### config.mk
export PLATFORM = asap7
export DESIGN_NAME = render_layer_sequencer
export DESIGN_NICKNAME = d
export VERILOG_FILES = /design/src/rtl/render_layer_sequencer.sv
export SDC_FILE = /design/constraint.sdc
export NUM_CORES = 1
export LEC_CHECK = 0
export BUFFER_PORTS_ARGS = -buffer_cell BUFx2_ASAP7_75t_R
export CAP_MARGIN = 25
export CORE_AREA = 1 1 13.3 13.5
export CORNER = TC
export DETAILED_ROUTE_END_ITERATION = 12
export DIE_AREA = 0 0 14.3 14.5
export GPL_TIMING_DRIVEN = 0
export HOLD_SLACK_MARGIN = 10.0
export PLACE_DENSITY = 0.78
export REMOVE_ABC_BUFFERS = 1
export SLEW_MARGIN = 20
export SYNTH_ARGS = -nofsm -noshare
export SYNTH_HDL_FRONTEND = slang
export SYNTH_SLANG_ARGS = --single-unit
### constraint.sdc
# times in ps, capacitances in fF
create_clock -name clk -period 300 [get_ports clk]
set_input_delay 15 -clock clk [delete_from_list [all_inputs] [get_ports clk]]
set_output_delay 15 -clock clk [all_outputs]
set_load 10 [all_outputs]
### src/rtl/render_layer_sequencer.sv
// render_layer_sequencer
//   Frame-render sequencer. On refresh it fetches NUM_CFG config bytes from
//   VRAM over the byte-serial read bus (address high byte, then low byte,
//   then capture). It then runs the enabled draw engines in index order and
//   routes the active engine's VRAM and pixel traffic to the shared outputs.
//   Finally it requests a buffer swap and counts the completed frame.
//
// Ports
//   clk, reset                 clock, synchronous active-high reset
//   refresh                    start a frame (sampled in IDLE only)
//   rd_addr / rd_data          byte-serial VRAM read bus
//   draw, x_out, y_out, color  screen-buffer write port (active engine)
//   swap_buffer / buffer_swapped   swap request / acknowledge
//   layer_start / layer_done   per-engine run enable / finished flag
//   layer_rd_addr, layer_draw, layer_x, layer_y, layer_color
//                              per-engine buses, slice i = engine i
//   layer_rd_data              rd_data broadcast to every engine
//   cfg_out                    fetched config bytes, byte i at [8i+7:8i]
//   timeout_flags              sticky per-layer watchdog abort flags
//   frame_count                completed frames (wrapping)
//   busy                       high whenever not IDLE
module render_layer_sequencer #(
    parameter int          NUM_LAYERS    = 4,
    parameter int          NUM_CFG       = 3,
    parameter logic [15:0] CFG_BASE      = 16'hE8A5,
    parameter logic [7:0]  ALWAYS_ON     = 8'h01,
    parameter int          COORD_W       = 8,
    parameter int          COLOR_W       = 2,
    parameter int          LAYER_TIMEOUT = 65535
) (
    input  logic                          clk,
    input  logic                          reset,
    input  logic                          refresh,
    output logic [7:0]                    rd_addr,
    input  logic [7:0]                    rd_data,
    output logic                          draw,
    output logic [COORD_W-1:0]            x_out,
    output logic [COORD_W-1:0]            y_out,
    output logic [COLOR_W-1:0]            color,
    output logic                          swap_buffer,
    input  logic                          buffer_swapped,
    output logic [NUM_LAYERS-1:0]         layer_start,
    input  logic [NUM_LAYERS-1:0]         layer_done,
    input  logic [NUM_LAYERS*8-1:0]       layer_rd_addr,
    output logic [7:0]                    layer_rd_data,
    input  logic [NUM_LAYERS-1:0]         layer_draw,
    input  logic [NUM_LAYERS*COORD_W-1:0] layer_x,
    input  logic [NUM_LAYERS*COORD_W-1:0] layer_y,
    input  logic [NUM_LAYERS*COLOR_W-1:0] layer_color,
    output logic [NUM_CFG*8-1:0]          cfg_out,
    output logic [NUM_LAYERS-1:0]         timeout_flags,
    output logic [15:0]                   frame_count,
    output logic                          busy
);
    localparam int IDX_W = (NUM_LAYERS > 1) ? $clog2(NUM_LAYERS) : 1;
    // cur must be able to hold NUM_LAYERS ("past the last layer")
    localparam int CUR_W = $clog2(NUM_LAYERS + 1);
    localparam int KW    = $clog2(2 * NUM_CFG + 1);
    localparam logic [KW-1:0] K_LAST = KW'(2 * NUM_CFG);
    localparam logic [15:0] TO_LAST = 16'((LAYER_TIMEOUT > 0) ? LAYER_TIMEOUT - 1 : 0);

    typedef enum logic [2:0] {S_IDLE, S_FETCH, S_SELECT, S_LAYER, S_SWAP} state_t;

    state_t                r_state, w_next;
    logic [KW-1:0]         r_k;
    logic [NUM_CFG*8-1:0]  r_cfg;
    logic [CUR_W-1:0]      r_cur;
    logic [IDX_W-1:0]      r_idx;
    logic [15:0]           r_wd;
    logic [NUM_LAYERS-1:0] r_tflags;
    logic [15:0]           r_frame;

    logic [15:0]           w_fetch_addr;
    logic [NUM_LAYERS-1:0] w_en;
    logic                  w_sel_found;
    logic [IDX_W-1:0]      w_sel_idx;
    logic [7:0]            w_eng_addr;
    logic                  w_eng_draw;
    logic [COORD_W-1:0]    w_eng_x;
    logic [COORD_W-1:0]    w_eng_y;
    logic [COLOR_W-1:0]    w_eng_color;
    logic                  w_eng_done;
    logic                  w_timeout;

    assign w_fetch_addr  = CFG_BASE + 16'(r_k >> 1);
    assign w_en          = r_cfg[(NUM_CFG-1)*8 +: NUM_LAYERS] | ALWAYS_ON[NUM_LAYERS-1:0];
    assign layer_rd_data = rd_data;
    assign cfg_out       = r_cfg;
    assign timeout_flags = r_tflags;
    assign frame_count   = r_frame;
    assign busy          = (r_state != S_IDLE);

    // Lowest enabled layer at or above cur: scan downwards so the last hit wins.
    always_comb begin
        w_sel_found = 1'b0;
        w_sel_idx   = '0;
        for (int i = NUM_LAYERS - 1; i >= 0; i--) begin
            if (w_en[i] && (CUR_W'(i) >= r_cur)) begin
                w_sel_found = 1'b1;
                w_sel_idx   = IDX_W'(i);
            end
        end
    end

    // Active-engine mux
    always_comb begin
        w_eng_addr  = '0;
        w_eng_draw  = 1'b0;
        w_eng_x     = '0;
        w_eng_y     = '0;
        w_eng_color = '0;
        w_eng_done  = 1'b0;
        for (int i = 0; i < NUM_LAYERS; i++) begin
            if (r_idx == IDX_W'(i)) begin
                w_eng_addr  = layer_rd_addr[i*8 +: 8];
                w_eng_draw  = layer_draw[i];
                w_eng_x     = layer_x[i*COORD_W +: COORD_W];
                w_eng_y     = layer_y[i*COORD_W +: COORD_W];
                w_eng_color = layer_color[i*COLOR_W +: COLOR_W];
                w_eng_done  = layer_done[i];
            end
        end
    end

    // Done takes priority over a coincident watchdog expiry.
    assign w_timeout = (LAYER_TIMEOUT != 0) && (r_wd == TO_LAST) && !w_eng_done;

    always_comb begin
        w_next      = r_state;
        rd_addr     = '0;
        draw        = 1'b0;
        x_out       = '0;
        y_out       = '0;
        color       = '0;
        layer_start = '0;
        swap_buffer = 1'b0;
        case (r_state)
            S_IDLE: if (refresh) w_next = S_FETCH;
            S_FETCH: begin
                // even step: high address byte, odd step: low address byte
                if (r_k < K_LAST)
                    rd_addr = r_k[0] ? w_fetch_addr[7:0] : w_fetch_addr[15:8];
                if (r_k == K_LAST) w_next = S_SELECT;
            end
            S_SELECT: w_next = w_sel_found ? S_LAYER : S_SWAP;
            S_LAYER: begin
                rd_addr = w_eng_addr;
                draw    = w_eng_draw;
                x_out   = w_eng_x;
                y_out   = w_eng_y;
                color   = w_eng_color;
                if (w_eng_done || w_timeout) w_next = S_SELECT;
                else layer_start = NUM_LAYERS'(1) << r_idx;
            end
            S_SWAP: begin
                swap_buffer = 1'b1;
                if (buffer_swapped) w_next = S_IDLE;
            end
            default: w_next = S_IDLE;
        endcase
    end

    always_ff @(posedge clk) begin
        if (reset) begin
            r_state  <= S_IDLE;
            r_k      <= '0;
            r_cfg    <= '0;
            r_cur    <= '0;
            r_idx    <= '0;
            r_wd     <= '0;
            r_tflags <= '0;
            r_frame  <= '0;
        end else begin
            r_state <= w_next;
            case (r_state)
                S_IDLE: begin
                    r_k   <= '0;
                    r_cur <= '0;
                end
                S_FETCH: begin
                    r_k <= r_k + KW'(1);
                    // byte i lands two steps after its high address byte
                    for (int b = 0; b < NUM_CFG; b++)
                        if (r_k == KW'(2*b + 2)) r_cfg[b*8 +: 8] <= rd_data;
                    if (r_k == K_LAST) r_cur <= '0;
                end
                S_SELECT: begin
                    if (w_sel_found) begin
                        r_idx <= w_sel_idx;
                        r_wd  <= '0;
                    end
                end
                S_LAYER: begin
                    r_wd <= r_wd + 16'd1;
                    if (w_eng_done || w_timeout) r_cur <= CUR_W'(r_idx) + CUR_W'(1);
                    if (w_timeout) r_tflags[r_idx] <= 1'b1;
                end
                S_SWAP: if (buffer_swapped) r_frame <= r_frame + 16'd1;
                default: ;
            endcase
        end
    end
endmodule

After elaboration in Yosys (flattened, before gate mapping)
Index checks and enable logic that the tools add are counted.
{"block": "word_totals", "reg_bits": 71, "in_bits": 124, "output_inout_bits": 85}
{"block": "op_classes", "add_sub_neg": 5, "mux": 56, "reduce_logical": 22, "order_cmp": 7, "eq_ne": 16, "shifts": 1, "n_bitwise": 1}
{"operator": "$mux W8", "count": 16}
{"operator": "$add A16 B1 Y16 const B", "count": 2}
{"operator": "$pmux W16 S2", "count": 1}
{"operator": "$mux W3", "count": 7}
{"operator": "$mux W2", "count": 9}
{"operator": "$eq A16 B16 Y1 const B", "count": 1}
{"operator": "$mux W16", "count": 1}
{"operator": "$pmux W8 S2", "count": 1}
{"operator": "$add A14 B3 Y15 const A", "count": 1}
{"operator": "$mux W1", "count": 15}
{"operator": "$pmux W3 S5", "count": 1}
{"operator": "$reduce_and A2 Y1", "count": 7}
{"operator": "$ne A2 B2 Y1 const B", "count": 5}
{"operator": "$eq A3 B2 Y1 const B", "count": 3}
{"operator": "$eq A3 B3 Y1 const B", "count": 3}
{"operator": "$pmux W3 S3", "count": 1}
{"operator": "$mux W4", "count": 2}
{"operator": "$ge A1 B3 Y1 const A", "count": 2}
{"operator": "$ge A2 B3 Y1 const A", "count": 2}
{"operator": "$pmux W3 S2", "count": 1}
{"operator": "$reduce_bool A3 Y1", "count": 2}
{"operator": "$logic_and A1 B1 Y1", "count": 5}
{"operator": "$eq A2 B2 Y1 const B", "count": 2}
{"operator": "$or A4 B4 Y4", "count": 1}
{"operator": "16 further kinds", "count": 17}

Depth between registers and ports, before layout
Gate-level depths: netlist of the first run.
{"block": "depth", "ltp_word": 10, "mapped_depth": 8, "mapped_depth_nobuf": 6}

Worst setup path before layout of the first run
Ideal clock, no wire load.
{"block": "synth_timing", "path_kind": "register -> register", "from": "register r_state[0]", "to": "register r_frame[15] (netlist: frame_count[15])", "setup_ps": 20.1, "arrival_ps": 306.1, "slack_ps": -26.3, "stages_incl_launch_ff": 7, "path_cell_list": "DFFHQNx1 -> NAND2x2 -> OR5x1 -> OR4x2 -> OR4x1 -> OAI21x1 -> AND3x2"}
{"block": "synth_between", "elab_chain_len": 2}
{"element": "start, declared", "line": "64", "text": "state_t r_state, w_next;"}
{"element": "start signal, assigned", "line": "174", "text": "r_state <= w_next;"}
{"element": "$eq A3 B3 Y1", "line": "175", "text": "case (r_state)"}
{"element": "$reduce_and A2 Y1 (no line)"}
{"element": "end signal, assigned", "line": "198", "text": "S_SWAP: if (buffer_swapped) r_frame <= r_frame + 16'd1;"}
{"element": "end, declared", "line": "71", "text": "logic [15:0] r_frame;"}
Every way passes these cells.
A chain may end at the register's enable or synchronous reset.

Worst setup path in the final report of the first run
{"block": "layout_timing", "from": "register r_wd[3]", "to": "output layer_start[0]"}
{"block": "layout_between", "elab_chain_len": 5}
{"element": "start, declared", "line": "69", "text": "logic [15:0] r_wd;"}
{"element": "start signal, assigned", "line": "194", "text": "r_wd <= r_wd + 16'd1;"}
{"element": "$eq A16 B16 Y1", "line": "126", "text": "assign w_timeout = (LAYER_TIMEOUT != 0) && (r_wd == TO_LAST) && !w_eng_done;"}
{"element": "$logic_and A1 B1 Y1", "line": "126"}
{"element": "$logic_or A1 B1 Y1", "line": "152", "text": "if (w_eng_done || w_timeout) w_next = S_SELECT;"}
{"element": "$mux W4", "line": "152"}
{"element": "$mux W4", "line": "137", "text": "case (r_state)"}
{"element": "end, declared", "line": "42", "text": "output logic [NUM_LAYERS-1:0] layer_start,"}
Every way passes these cells.

==> results of run 1 <==
-- where the power goes --
part           internal (mW)  switching, mW  total, mW
Sequential             0.297         0.0114      0.308
Combinational          0.206          0.266      0.472
Clock                  0.123         0.0984      0.221
Total                  0.626          0.376       1.00
-- metal layers --
| layer | wire (um) | global-route usage | vias to the layer above |
|---|---|---|---|
| M4 | 343 | 0.07829 | 87 |
| M5 | 67 | 0.02893 | 0 |
| M6 | 0 | 0 | 0 |
| M1 | - | - | 2565 |
| M3 | 895 | 0.2156 | 525 |
| M7 | 0 | 0 | - |
| M2 | 650 | 0.2181 | 3293 |
-- critical path: cells and delay by family (launching register included) --
kind                   cells  cell delay, ps
and+or+nand+nor            5             185
DFF                        1              58
buffers and inverters      1              24
-- timing repair --
item	4_1_cts	5_1_grt
hold buffers	18	0
pin swaps	38	23
hold endpoints to repair	35	0
cloned	11	2
setup buffers	40	13
gates resized for setup	143	14
setup endpoints to repair	75	63
-- per-stage QoR --
step / util / std cells / area (um^2) / setup slack, ps / TNS [ps]
after floorplan: - / 557 / 64.11 / -291.2 / -9508
final: 0.6415 / 961 / 97.67 / -47.30 / -1321
after global placement: 0.5383 / 857 / 81.95 / -421.6 / -17120
after global routing: 0.6415 / 961 / 97.67 / -55.93 / -1660
after detailed placement: 0.5482 / 863 / 83.46 / -160.4 / -4584
after CTS: 0.6298 / 947 / 95.88 / -48.46 / -1154
-- flip-flops by register name (all words and copies together), names as in the netlist --
register / cells
cfg_out: 24
frame_count: 16
r_idx: 2
r_k: 3
r_state: 3
r_wd: 16
timeout_flags: 4
r_cur: 3
-- placed cells by master (no fill, tap or decap), types with 7 or more instances in the layout --
cell      netlist  layout
AND2x2         66      55
AND2x4          0      11
AND3x1         30      29
AO21x1         68      67
AO32x1          7       7
AOI21x1        11      11
BUFx12f         0       8
BUFx2          49     198
BUFx3           0      42
BUFx4           0       9
BUFx6f          1      44
DFFHQNx1       71      66
INVx1          74      70
NAND2x1        42      42
NOR2x1          8       8
OA211x2        56      56
OA21x2         11      11
OAI21x1        12      12
OR2x2          35      35
OR3x1          31      28
OR4x1           9       9
-- logic make-up after synthesis --
logic type | Yosys count | synth area share
and+or+nand+nor | 234 | 0.3095
AOI/OAI and AO/OA | 167 | 0.2569
buffers and inverters | 124 | 0.1025
DFF | 71 | 0.3052
xor gates and xnor gates | 10 | 0.02386
adders and majority gates | 1 | 0.001935
-- area by class of cell --
class | instances | area, um^2 | share of cell area
clock buffers | 14 | 1.910 | 0.01956
well taps | 92 | 2.683 | 0.02747
inverters | 74 | 3.558 | 0.03642
repair buffers | 292 | 27.12 | 0.2777
clock inverters | 1 | 0.07290 | 0.0007464
multi-input cells | 414 | 41.29 | 0.4228
repair inverters | 3 | 0.2624 | 0.002687
flip-flops and latches | 71 | 20.78 | 0.2127
-- worst max-delay path by stage --
stage / end / slack [ps] / cells after the start
finish: layer_start[0] / -47 / 6
global route: rd_addr[3] / -56 / 8
CTS: rd_addr[6] / -48 / 7
detailed placement: r_cur[2]$_SDFFE_PP0P_ / -160 / 8
global placement: rd_addr[6] / -422 / 5
floorplan: rd_addr[3] / -291 / 5
==> results.ini, run 1 <==
[finish]
num_antenna_cells=0
synthToLayoutAreaGrowth_pct=44.00
final_nets=989
drive_above_1_share=0.5834
fillers=769

[sta]
max_freq_ghz=2.879
whs_ps=12.56
rsz0062_at_grt=yes
clock-skew-final_ps=4.114
final_period_minus_worst_setup_slack_ps=347.3
setup_ws_ps=-47.30
slew_headroom=0.6816
hold_viol_final=0
slew_viol_final=0
tightest_slew_ps=101.9
fin_crit_sh=1.158
finalSetupViolations=46

[setup_path]
reg2reg_to=r_cur[2]$_SDFFE_PP0P_
rr_worst_depth=7
startpoint_type=flop
slowest_stage=DFFHQNx1
cp_common_cell=OR4x1
crit_path_start=r_wd[3]$_SDFFE_PP0P_
cp-end-kind=output pin
slowest_delay_ps=58
critical_path.cell_chain=OR4x1 -> OR5x1 -> OR4x1 -> AND2x4 -> AND3x1 -> BUFx6f
cp_data_required_time_ps=285
r2r_start=r_wd[3]$_SDFFE_PP0P_
criticalPathCategory=reg -> out
arrival_ps=332
critPathMaxFanout=4
r2r_slack_ps=-20

[cts]
cts.sinks=71
clk_path_buf_depth=2
cts_tree=built
numCtsBuffers=9
clk-insertion-delay-late_ps=62
cts_max_level=3
clk_pin_slew_worst_paths_ps=23
cts_root_buf=BUFx4

[run]
cap_violations=0

[logic_synthesis]
yosysWarnings=1
ys_ff_latch=71
synth_flop_cell=DFFHQNx1
syn_area_per_cell_um2=0.1117
ys_seq_area_frac=0.3052
synthArstFlopShare=0
syn_area_um2=67.83
synthTopCellsByCount=INVx1, DFFHQNx1, AO21x1, AND2x2, OA211x2
synth.distinct_cells=29
yosysMostFrequentCell=INVx1
synth_top_area_frac=0.3052
netlist_top_cells_area=DFFHQNx1, OA211x2, AO21x1
netlist_instances=607
synth_top_cell_by_area=DFFHQNx1

[floorplanning]
io_pins=209
die_h_um=14.50
die_x_um=14.30
start_util=0.4455
fp.dieArea_um2=207.4
core_area_um2=152.2
row_count=46

[route]
via_per_inst=6.733
routed_wl_um=1956
vias=6470
wl_per_cell_um=2.035
drt_drc_violations_left=0
ant_nets=0
first_pass_iters=4
drtIter0Drc=140

[grt]
overflow=0
grt_pass1_vias=5951
grt_usage=0.1105
grt_max_degree=39
grt_first_pass_wirelength_um=2960

[outcome]
violations=negative setup slack
status=finished with violations

[placed_design]
place_hpwl_um=1278
io_buffers=208
gp_congestion=0.5818

[power]
fin_total_pwr_mw=1.001
p_per_area_nw_per_um2=10250
ir_drop_uv=3489
p_leak_nw=115.8

[hold_path]
min-delay-path-class=in -> reg
hold_depth=3
hp-start=reset
hold_end=r_wd[3]$_SDFFE_PP0P_

(Power assumes the default switching activity.)
==> run 2: changes to the inputs <==
--- a/config.mk
+++ b/config.mk
@@ -9,9 +9,11 @@
 export CAP_MARGIN = 25
-export CORE_AREA = 1 1 13.3 13.5
+export CELL_PAD_IN_SITES_DETAIL_PLACEMENT = 1
+export CELL_PAD_IN_SITES_GLOBAL_PLACEMENT = 1
+export CORE_AREA = 1 1 15.3 15.5
 export CORNER = TC
 export DETAILED_ROUTE_END_ITERATION = 12
-export DIE_AREA = 0 0 14.3 14.5
+export DIE_AREA = 0 0 16.3 16.5
 export GPL_TIMING_DRIVEN = 0
 export HOLD_SLACK_MARGIN = 10.0
-export PLACE_DENSITY = 0.78
+export PLACE_DENSITY_LB_ADDON = 0.1
 export REMOVE_ABC_BUFFERS = 1
==> constraint.sdc (replaced) <==
# times in ps, capacitances in fF
create_clock -name clk -period 300 [get_ports clk]
set_input_delay 30 -clock clk [delete_from_list [all_inputs] [get_ports clk]]
set_output_delay 30 -clock clk [all_outputs]
set_load 10 [all_outputs]
==> run 2 against run 1 <==
  * The flow still finishes with violations (negative setup slack)
  * Clock power increased by 12%
  * Sequential power about the same
  * Critical endpoint is now layer_start[3]
  * Die area up 30%
  * Highest routed layer unchanged
  * Combinational power up 1%
  * Register-to-register slack lost 2 ps
  * Sequential share of layout area is 0.50 points higher
==> results.ini, run 2 (synthesis results as in run 1) <==
[cts]
numCtsBuffers=9  ; unchanged
cts.sinks=71  ; unchanged
clk_path_buf_depth=2  ; unchanged
clk_pin_slew_worst_paths_ps=27  ; +3 ps
clk-insertion-delay-late_ps=65  ; +2 ps
cts_root_buf=BUFx4
cts_tree=built
cts_max_level=3  ; unchanged

[floorplanning]
io_pins=209  ; unchanged
die_x_um=16.30  ; +14%
fp.dieArea_um2=269.0  ; +30%
start_util=0.3325  ; -0.1130
row_count=53  ; +15%
core_area_um2=204.0  ; +34%
die_h_um=16.50  ; +14%

[grt]
overflow=0  ; unchanged
grt_usage=0.09627  ; -0.01424
grt_pass1_vias=6486  ; +9.0%
grt_max_degree=30  ; -23%
grt_first_pass_wirelength_um=3282  ; +11%

[route]
top_layer_used=M5
wl_m2_um=759  ; +17%
via_per_inst=6.604  ; -1.9%
route.m4.wl_um=281  ; -18%
routed_wl_um=2127  ; +8.7%
first_pass_iters=4  ; unchanged
drt_drc_violations_left=0  ; unchanged
wl_m3_um=972  ; +8.6%
wl_per_cell_um=2.241  ; +10%
vias=6267  ; -3.1%
drtIter0Drc=167  ; +19%
ant_nets=0  ; unchanged

[setup_path]
cp-end-kind=output pin
reg2reg_to=frame_count[15]$_SDFFE_PP0P_
cp_data_required_time_ps=270  ; -15 ps
slowest_stage=DFFHQNx1
startpoint_type=flop
criticalPathCategory=reg -> out
critical_path.cell_chain=OR4x1 -> OR5x1 -> OR4x1 -> AND2x4 -> AND3x1 -> BUFx6f
cp_common_cell=OR4x1
slowest_delay_ps=61  ; +3 ps
path_delay_family=simple AND/OR/NAND/NOR gates
r2r_slack_ps=-22  ; -2 ps
r2r_start=r_state[0]$_SDFFE_PP0P_
critPathMaxFanout=4  ; unchanged
critPathBufInv=1  ; unchanged
rr_worst_depth=7  ; unchanged
arrival_ps=339  ; +7 ps

[sta]
max_freq_ghz=2.709  ; -5.9%
rsz0062_at_grt=yes
fin_crit_sh=1.231  ; +0.07287
slew_viol_final=0  ; unchanged
finalSetupViolations=40  ; -13%
setup_ws_ps=-69.16  ; -21.86 ps
slew_headroom=0.6799  ; -0.001736
tightest_slew_ps=102.4  ; +0.5555 ps
final_period_minus_worst_setup_slack_ps=369.2  ; +21.86 ps
clock-skew-final_ps=4.535  ; +0.4209 ps
hold_viol_final=0  ; unchanged
whs_ps=16.57  ; +4.009 ps

[finish]
drive_above_1_share=0.5718  ; -0.01166
final_cell_mix=BUFx2, INVx1, AO21x1
layout_commonest_cell=BUFx2
final_nets=962  ; -2.7%
synthToLayoutAreaGrowth_pct=40.78
largest_register_ffs=24  ; unchanged
num_antenna_cells=0  ; unchanged

[outcome]
status=finished with violations
violations=negative setup slack

[hold_path]
hold_end=cfg_out[17]$_SDFFE_PP0P_
hp-start=rd_data[1]
hold_depth=3  ; unchanged
min-delay-path-class=in -> reg

[power]
ir_drop_uv=2805  ; -20%
p_clk_frac=0.240  ; +0.019
seq_power_share=0.296  ; -0.012
fin_total_pwr_mw=1.029  ; +2.8%
p_leak_nw=109.5  ; -5.5%
p_sw_uw=389.0  ; +3.6%
p_int_uw=640.2  ; +2.3%
p_per_area_nw_per_um2=10780  ; +5.2%
switching_share=0.3779  ; +0.002786
power_frac_comb=0.463  ; -0.009

[placed_design]
io_buffers=208  ; unchanged
place_hpwl_um=1516  ; +19%
gp_congestion=0.5548  ; -4.6%

[run]
cap_violations=0  ; unchanged

run 2: changes by cell type in the layout (fill, tap and decap cells not counted), sizes merged:
cell  delta
AND3     -1
BUF     -25
INV      +1
OR3      -1
run 2: worst max-delay path by stage:
stage,from,end,slack (ps),cells after the start
floorplan,r_idx[0]$_SDFFE_PP0P_,rd_addr[3],-306,5
global placement,r_idx[0]$_SDFFE_PP0P_,rd_addr[3],-443,6
detailed placement,r_idx[1]$_SDFFE_PP0P_,r_cur[2]$_SDFFE_PP0P_,-184,6
CTS,r_wd[4]$_SDFFE_PP0P_,layer_start[2],-83,6
global route,r_wd[4]$_SDFFE_PP0P_,layer_start[3],-81,6
finish,r_wd[4]$_SDFFE_PP0P_,layer_start[3],-69,6
run 2: layout make-up:
class	count	area, um^2
fill	1488	108.5
multi-input combinational	412	40.97
timing repair buffer	268	24.60
sequential	71	20.79
inverter	74	3.514
tap	106	3.091
clock buffer	13	1.968
clock inverter	3	0.3208
timing repair inverter	2	0.2333
run 2: repair_timing:
action | in CTS | in global routing
endpoints found under the setup margin | 78 | 56
setup buffers | 35 | 8
pin swaps | 45 | 22
hold buffers | 10 | 0
gates resized for setup | 143 | 12
endpoints found under the hold margin | 32 | 0
gates cloned | 6 | 1
run 2: metrics by stage:
| step | std cells | area [um^2] | utilization | worst slack [ps] | TNS [ps] |
|---|---|---|---|---|---|
| floorplan | 557 | 64.11 | - | -306.2 | -9973 |
| global placement | 871 | 82.36 | 0.4037 | -442.8 | -19419 |
| detailed placement | 878 | 83.94 | 0.4114 | -183.7 | -5079 |
| CTS | 944 | 94.73 | 0.4643 | -83.06 | -2066 |
| global route | 949 | 95.48 | 0.4681 | -80.84 | -2356 |
| finish | 949 | 95.48 | 0.4681 | -69.16 | -1885 |
run 2: tightest hold or removal path: stages:
cell,delay (ps)
BUFx2,15
BUFx2,20
OA211x2,31
run 2: power by group through the flow:
stage | logic [mW] | clock network [mW] | registers, mW
6_report | 0.477 | 0.247 | 0.305
5_1_grt | 0.494 | 0.260 | 0.306
4_1_cts | 0.477 | 0.251 | 0.304
3_5_place_dp | 0.397 | 0 | 0.324
3_3_place_gp | 0.388 | 0 | 0.323
2_1_floorplan | 0.289 | 0 | 0.321
run 2: layer usage:
layer	vias to the layer above	track usage
M4	105	0.06009
M7	-	0
M6	0	0
M1	2508	-
M2	3303	0.1879
M3	351	0.1855
M5	0	0.04062
==> run 3: changes to the inputs <==
- CTS_BUF_LIST: unset -> BUFx16f_ASAP7_75t_R
- REMOVE_ABC_BUFFERS: 1 -> unset
==> run 3 against run 2 <==
  * The flow still finishes with violations (negative setup slack)
  * Final cell count increased by 2.1%
  * Maximum frequency increased by 11%
  * Sequential cell count unchanged
  * Final area increased by 2.4%
  * Critical path depth unchanged
  * Setup slack improved by 37 ps
  * Via count decreased by 0.72%
  * First-iteration DRC count decreased by 6.0%
  * Non-clock buffer count increased by 22
  * Total power increased by 10%
  * Clock power increased by 36%
  * Sequential share of layout area decreased by 0.59 points
  * Critical path type unchanged
  * Critical endpoint unchanged
==> results.ini, run 3 (synthesis results as in run 1) <==
[route]
routed_wl_um=2091  ; -1.7%
via_per_inst=6.421  ; -2.8%
ant_nets=0  ; unchanged
drt_drc_violations_left=0  ; unchanged
first_pass_iters=4  ; unchanged
wl_per_cell_um=2.158  ; -3.7%
drtIter0Drc=157  ; -6.0%
vias=6222  ; -0.72%

[finish]
largest_register_ffs=24  ; unchanged
postLayoutCoreUtil=0.4793  ; +0.01129
layout_commonest_cell=BUFx2
multi_input_area_um2=41.12  ; +0.36%
synthToLayoutAreaGrowth_pct=44.17
num_antenna_cells=0  ; unchanged
fillers=1512  ; +1.6%
drive_above_1_share=0.5713  ; about the same
seqCellArea_um2=20.72  ; -0.35%
final_cell_mix=BUFx2, INVx1, DFFHQNx1
final_nets=982  ; +2.1%

[sta]
final_period_minus_worst_setup_slack_ps=332.0  ; -37.17 ps
rsz0062_at_grt=yes
finalSetupViolations=36  ; -10%
hold_viol_final=0  ; unchanged
clock-skew-final_ps=3.312  ; -1.222 ps
tightest_slew_ps=74.40  ; -28.03 ps
max_freq_ghz=3.012  ; +11%
setup_ws_ps=-31.98  ; +37.17 ps
fin_crit_sh=1.107  ; -0.1239
finalSetupTns_ps=-786.0  ; +1099 ps
whs_ps=19.14  ; +2.573 ps
slew_headroom=0.7675  ; +0.08759
slew_viol_final=0  ; unchanged

[power]
p_int_uw=728.7  ; +14%
p_sw_uw=404.2  ; +3.9%
fin_total_pwr_mw=1.133  ; +10%
p_clk_frac=0.297  ; +0.057
p_per_area_nw_per_um2=11590  ; +7.5%
seq_power_share=0.273  ; -0.023
ir_drop_uv=6197  ; +120%
p_leak_nw=113.4  ; +3.6%
switching_share=0.3567  ; -0.02117
power_frac_comb=0.430  ; -0.033

[floorplanning]
fp.dieArea_um2=269.0  ; unchanged
row_count=53  ; unchanged
die_h_um=16.50  ; unchanged
io_pins=209  ; unchanged
core_area_um2=204.0  ; unchanged
die_x_um=16.30  ; unchanged
start_util=0.3325  ; unchanged

[cts]
clk-insertion-delay-late_ps=47  ; -18 ps
cts_root_buf=BUFx16f
clk_pin_slew_worst_paths_ps=12  ; -14 ps
clk_path_buf_depth=2  ; unchanged
cts.sinks=71  ; unchanged
numCtsBuffers=9  ; unchanged
cts_max_level=3  ; unchanged
cts_tree=built

[setup_path]
critical_path.cell_chain=OR3x1 -> OR5x1 -> OR4x1 -> AND2x4 -> AND3x2 -> BUFx6f
arrival_ps=302  ; -37 ps
cp-end-kind=output pin
criticalPathCategory=reg -> out
slowest_delay_ps=56  ; -5 ps
slowest_stage=DFFHQNx1
cp_data_required_time_ps=270  ; about the same
critPathMaxFanout=4  ; unchanged
path_delay_family=simple AND/OR/NAND/NOR gates
startpoint_type=flop
critPathBufInv=1  ; unchanged

[grt]
grt_first_pass_wirelength_um=3272  ; -0.30%
grt_max_degree=12  ; -60%
overflow=0  ; unchanged
grt_pass1_vias=6613  ; +2.0%
grt_usage=0.09514  ; -0.001134

[run]
cap_violations=0  ; unchanged

[placed_design]
gp_congestion=0.5600  ; +0.94%
place_hpwl_um=1669  ; +10%
io_buffers=207  ; -0.48%

[hold_path]
min-delay-path-class=in -> reg

[logic_synthesis]
syn_nets=731

[outcome]
status=finished with violations
violations=negative setup slack

[run 3: worst paths after layout]
path                                        end                          start  cells past startpoint  slack [ps]
setup / recovery                 layer_start[3]          r_wd[12]$_SDFFE_PP0P_                      6         -32
hold / removal         cfg_out[20]$_SDFFE_PP0P_                     rd_data[4]                      2          19
setup reg to reg   frame_count[15]$_SDFFE_PP0P_        r_state[0]$_SDFFE_PP0P_                      7          -7
hold reg to reg   timeout_flags[2]$_SDFFE_PP0P_  timeout_flags[2]$_SDFFE_PP0P_                      1          54
[run 3: per-stage QoR]
stage                     cell area (um^2)  instances  setup slack, ps
after floorplan                      67.88        607           -25.91
after global placement               86.07        920           -45.19
after detailed placement             86.07        920           -47.29
after CTS                            95.99        961           -35.00
after global routing                 97.79        969           -39.21
final                                97.79        969           -31.98
[run 3: layout make-up]
type,count,area share
flip-flops and latches,71,0.2119
clock inverters,7,0.004175
well taps,106,0.03161
multi-input cells,412,0.4205
clock buffers,9,0.02952
inverters,74,0.03340
repair buffers,242,0.2132
plain buffers,48,0.05576
[run 3: power by group through the flow]
stage          registers, mW  clock network [mW]  logic, mW
2_1_floorplan          0.316                   0      0.318
3_3_place_gp           0.318                   0      0.411
3_5_place_dp           0.318                   0      0.413
4_1_cts                0.310               0.338      0.483
5_1_grt                0.310               0.348      0.504
6_report               0.310               0.336      0.487
[run 3: per-layer routing]
metal  GRT usage  wire length (um)  vias to the layer above
M6             0                 0                        0
M4       0.06493               279                      112
M3        0.2001              1008                      332
M7             0                 0                        -
M5       0.02692                92                        0
M2        0.1723               710                     3229
M1             -                 -                     2549
[run 3: repair_timing]
action	4_1_cts	5_1_grt
endpoints found under the setup margin	48	52
gates resized for setup	157	19
setup buffers	23	9
hold buffers	0	0
pin swaps	23	33
endpoints found under the hold margin	0	0
cloned	2	2
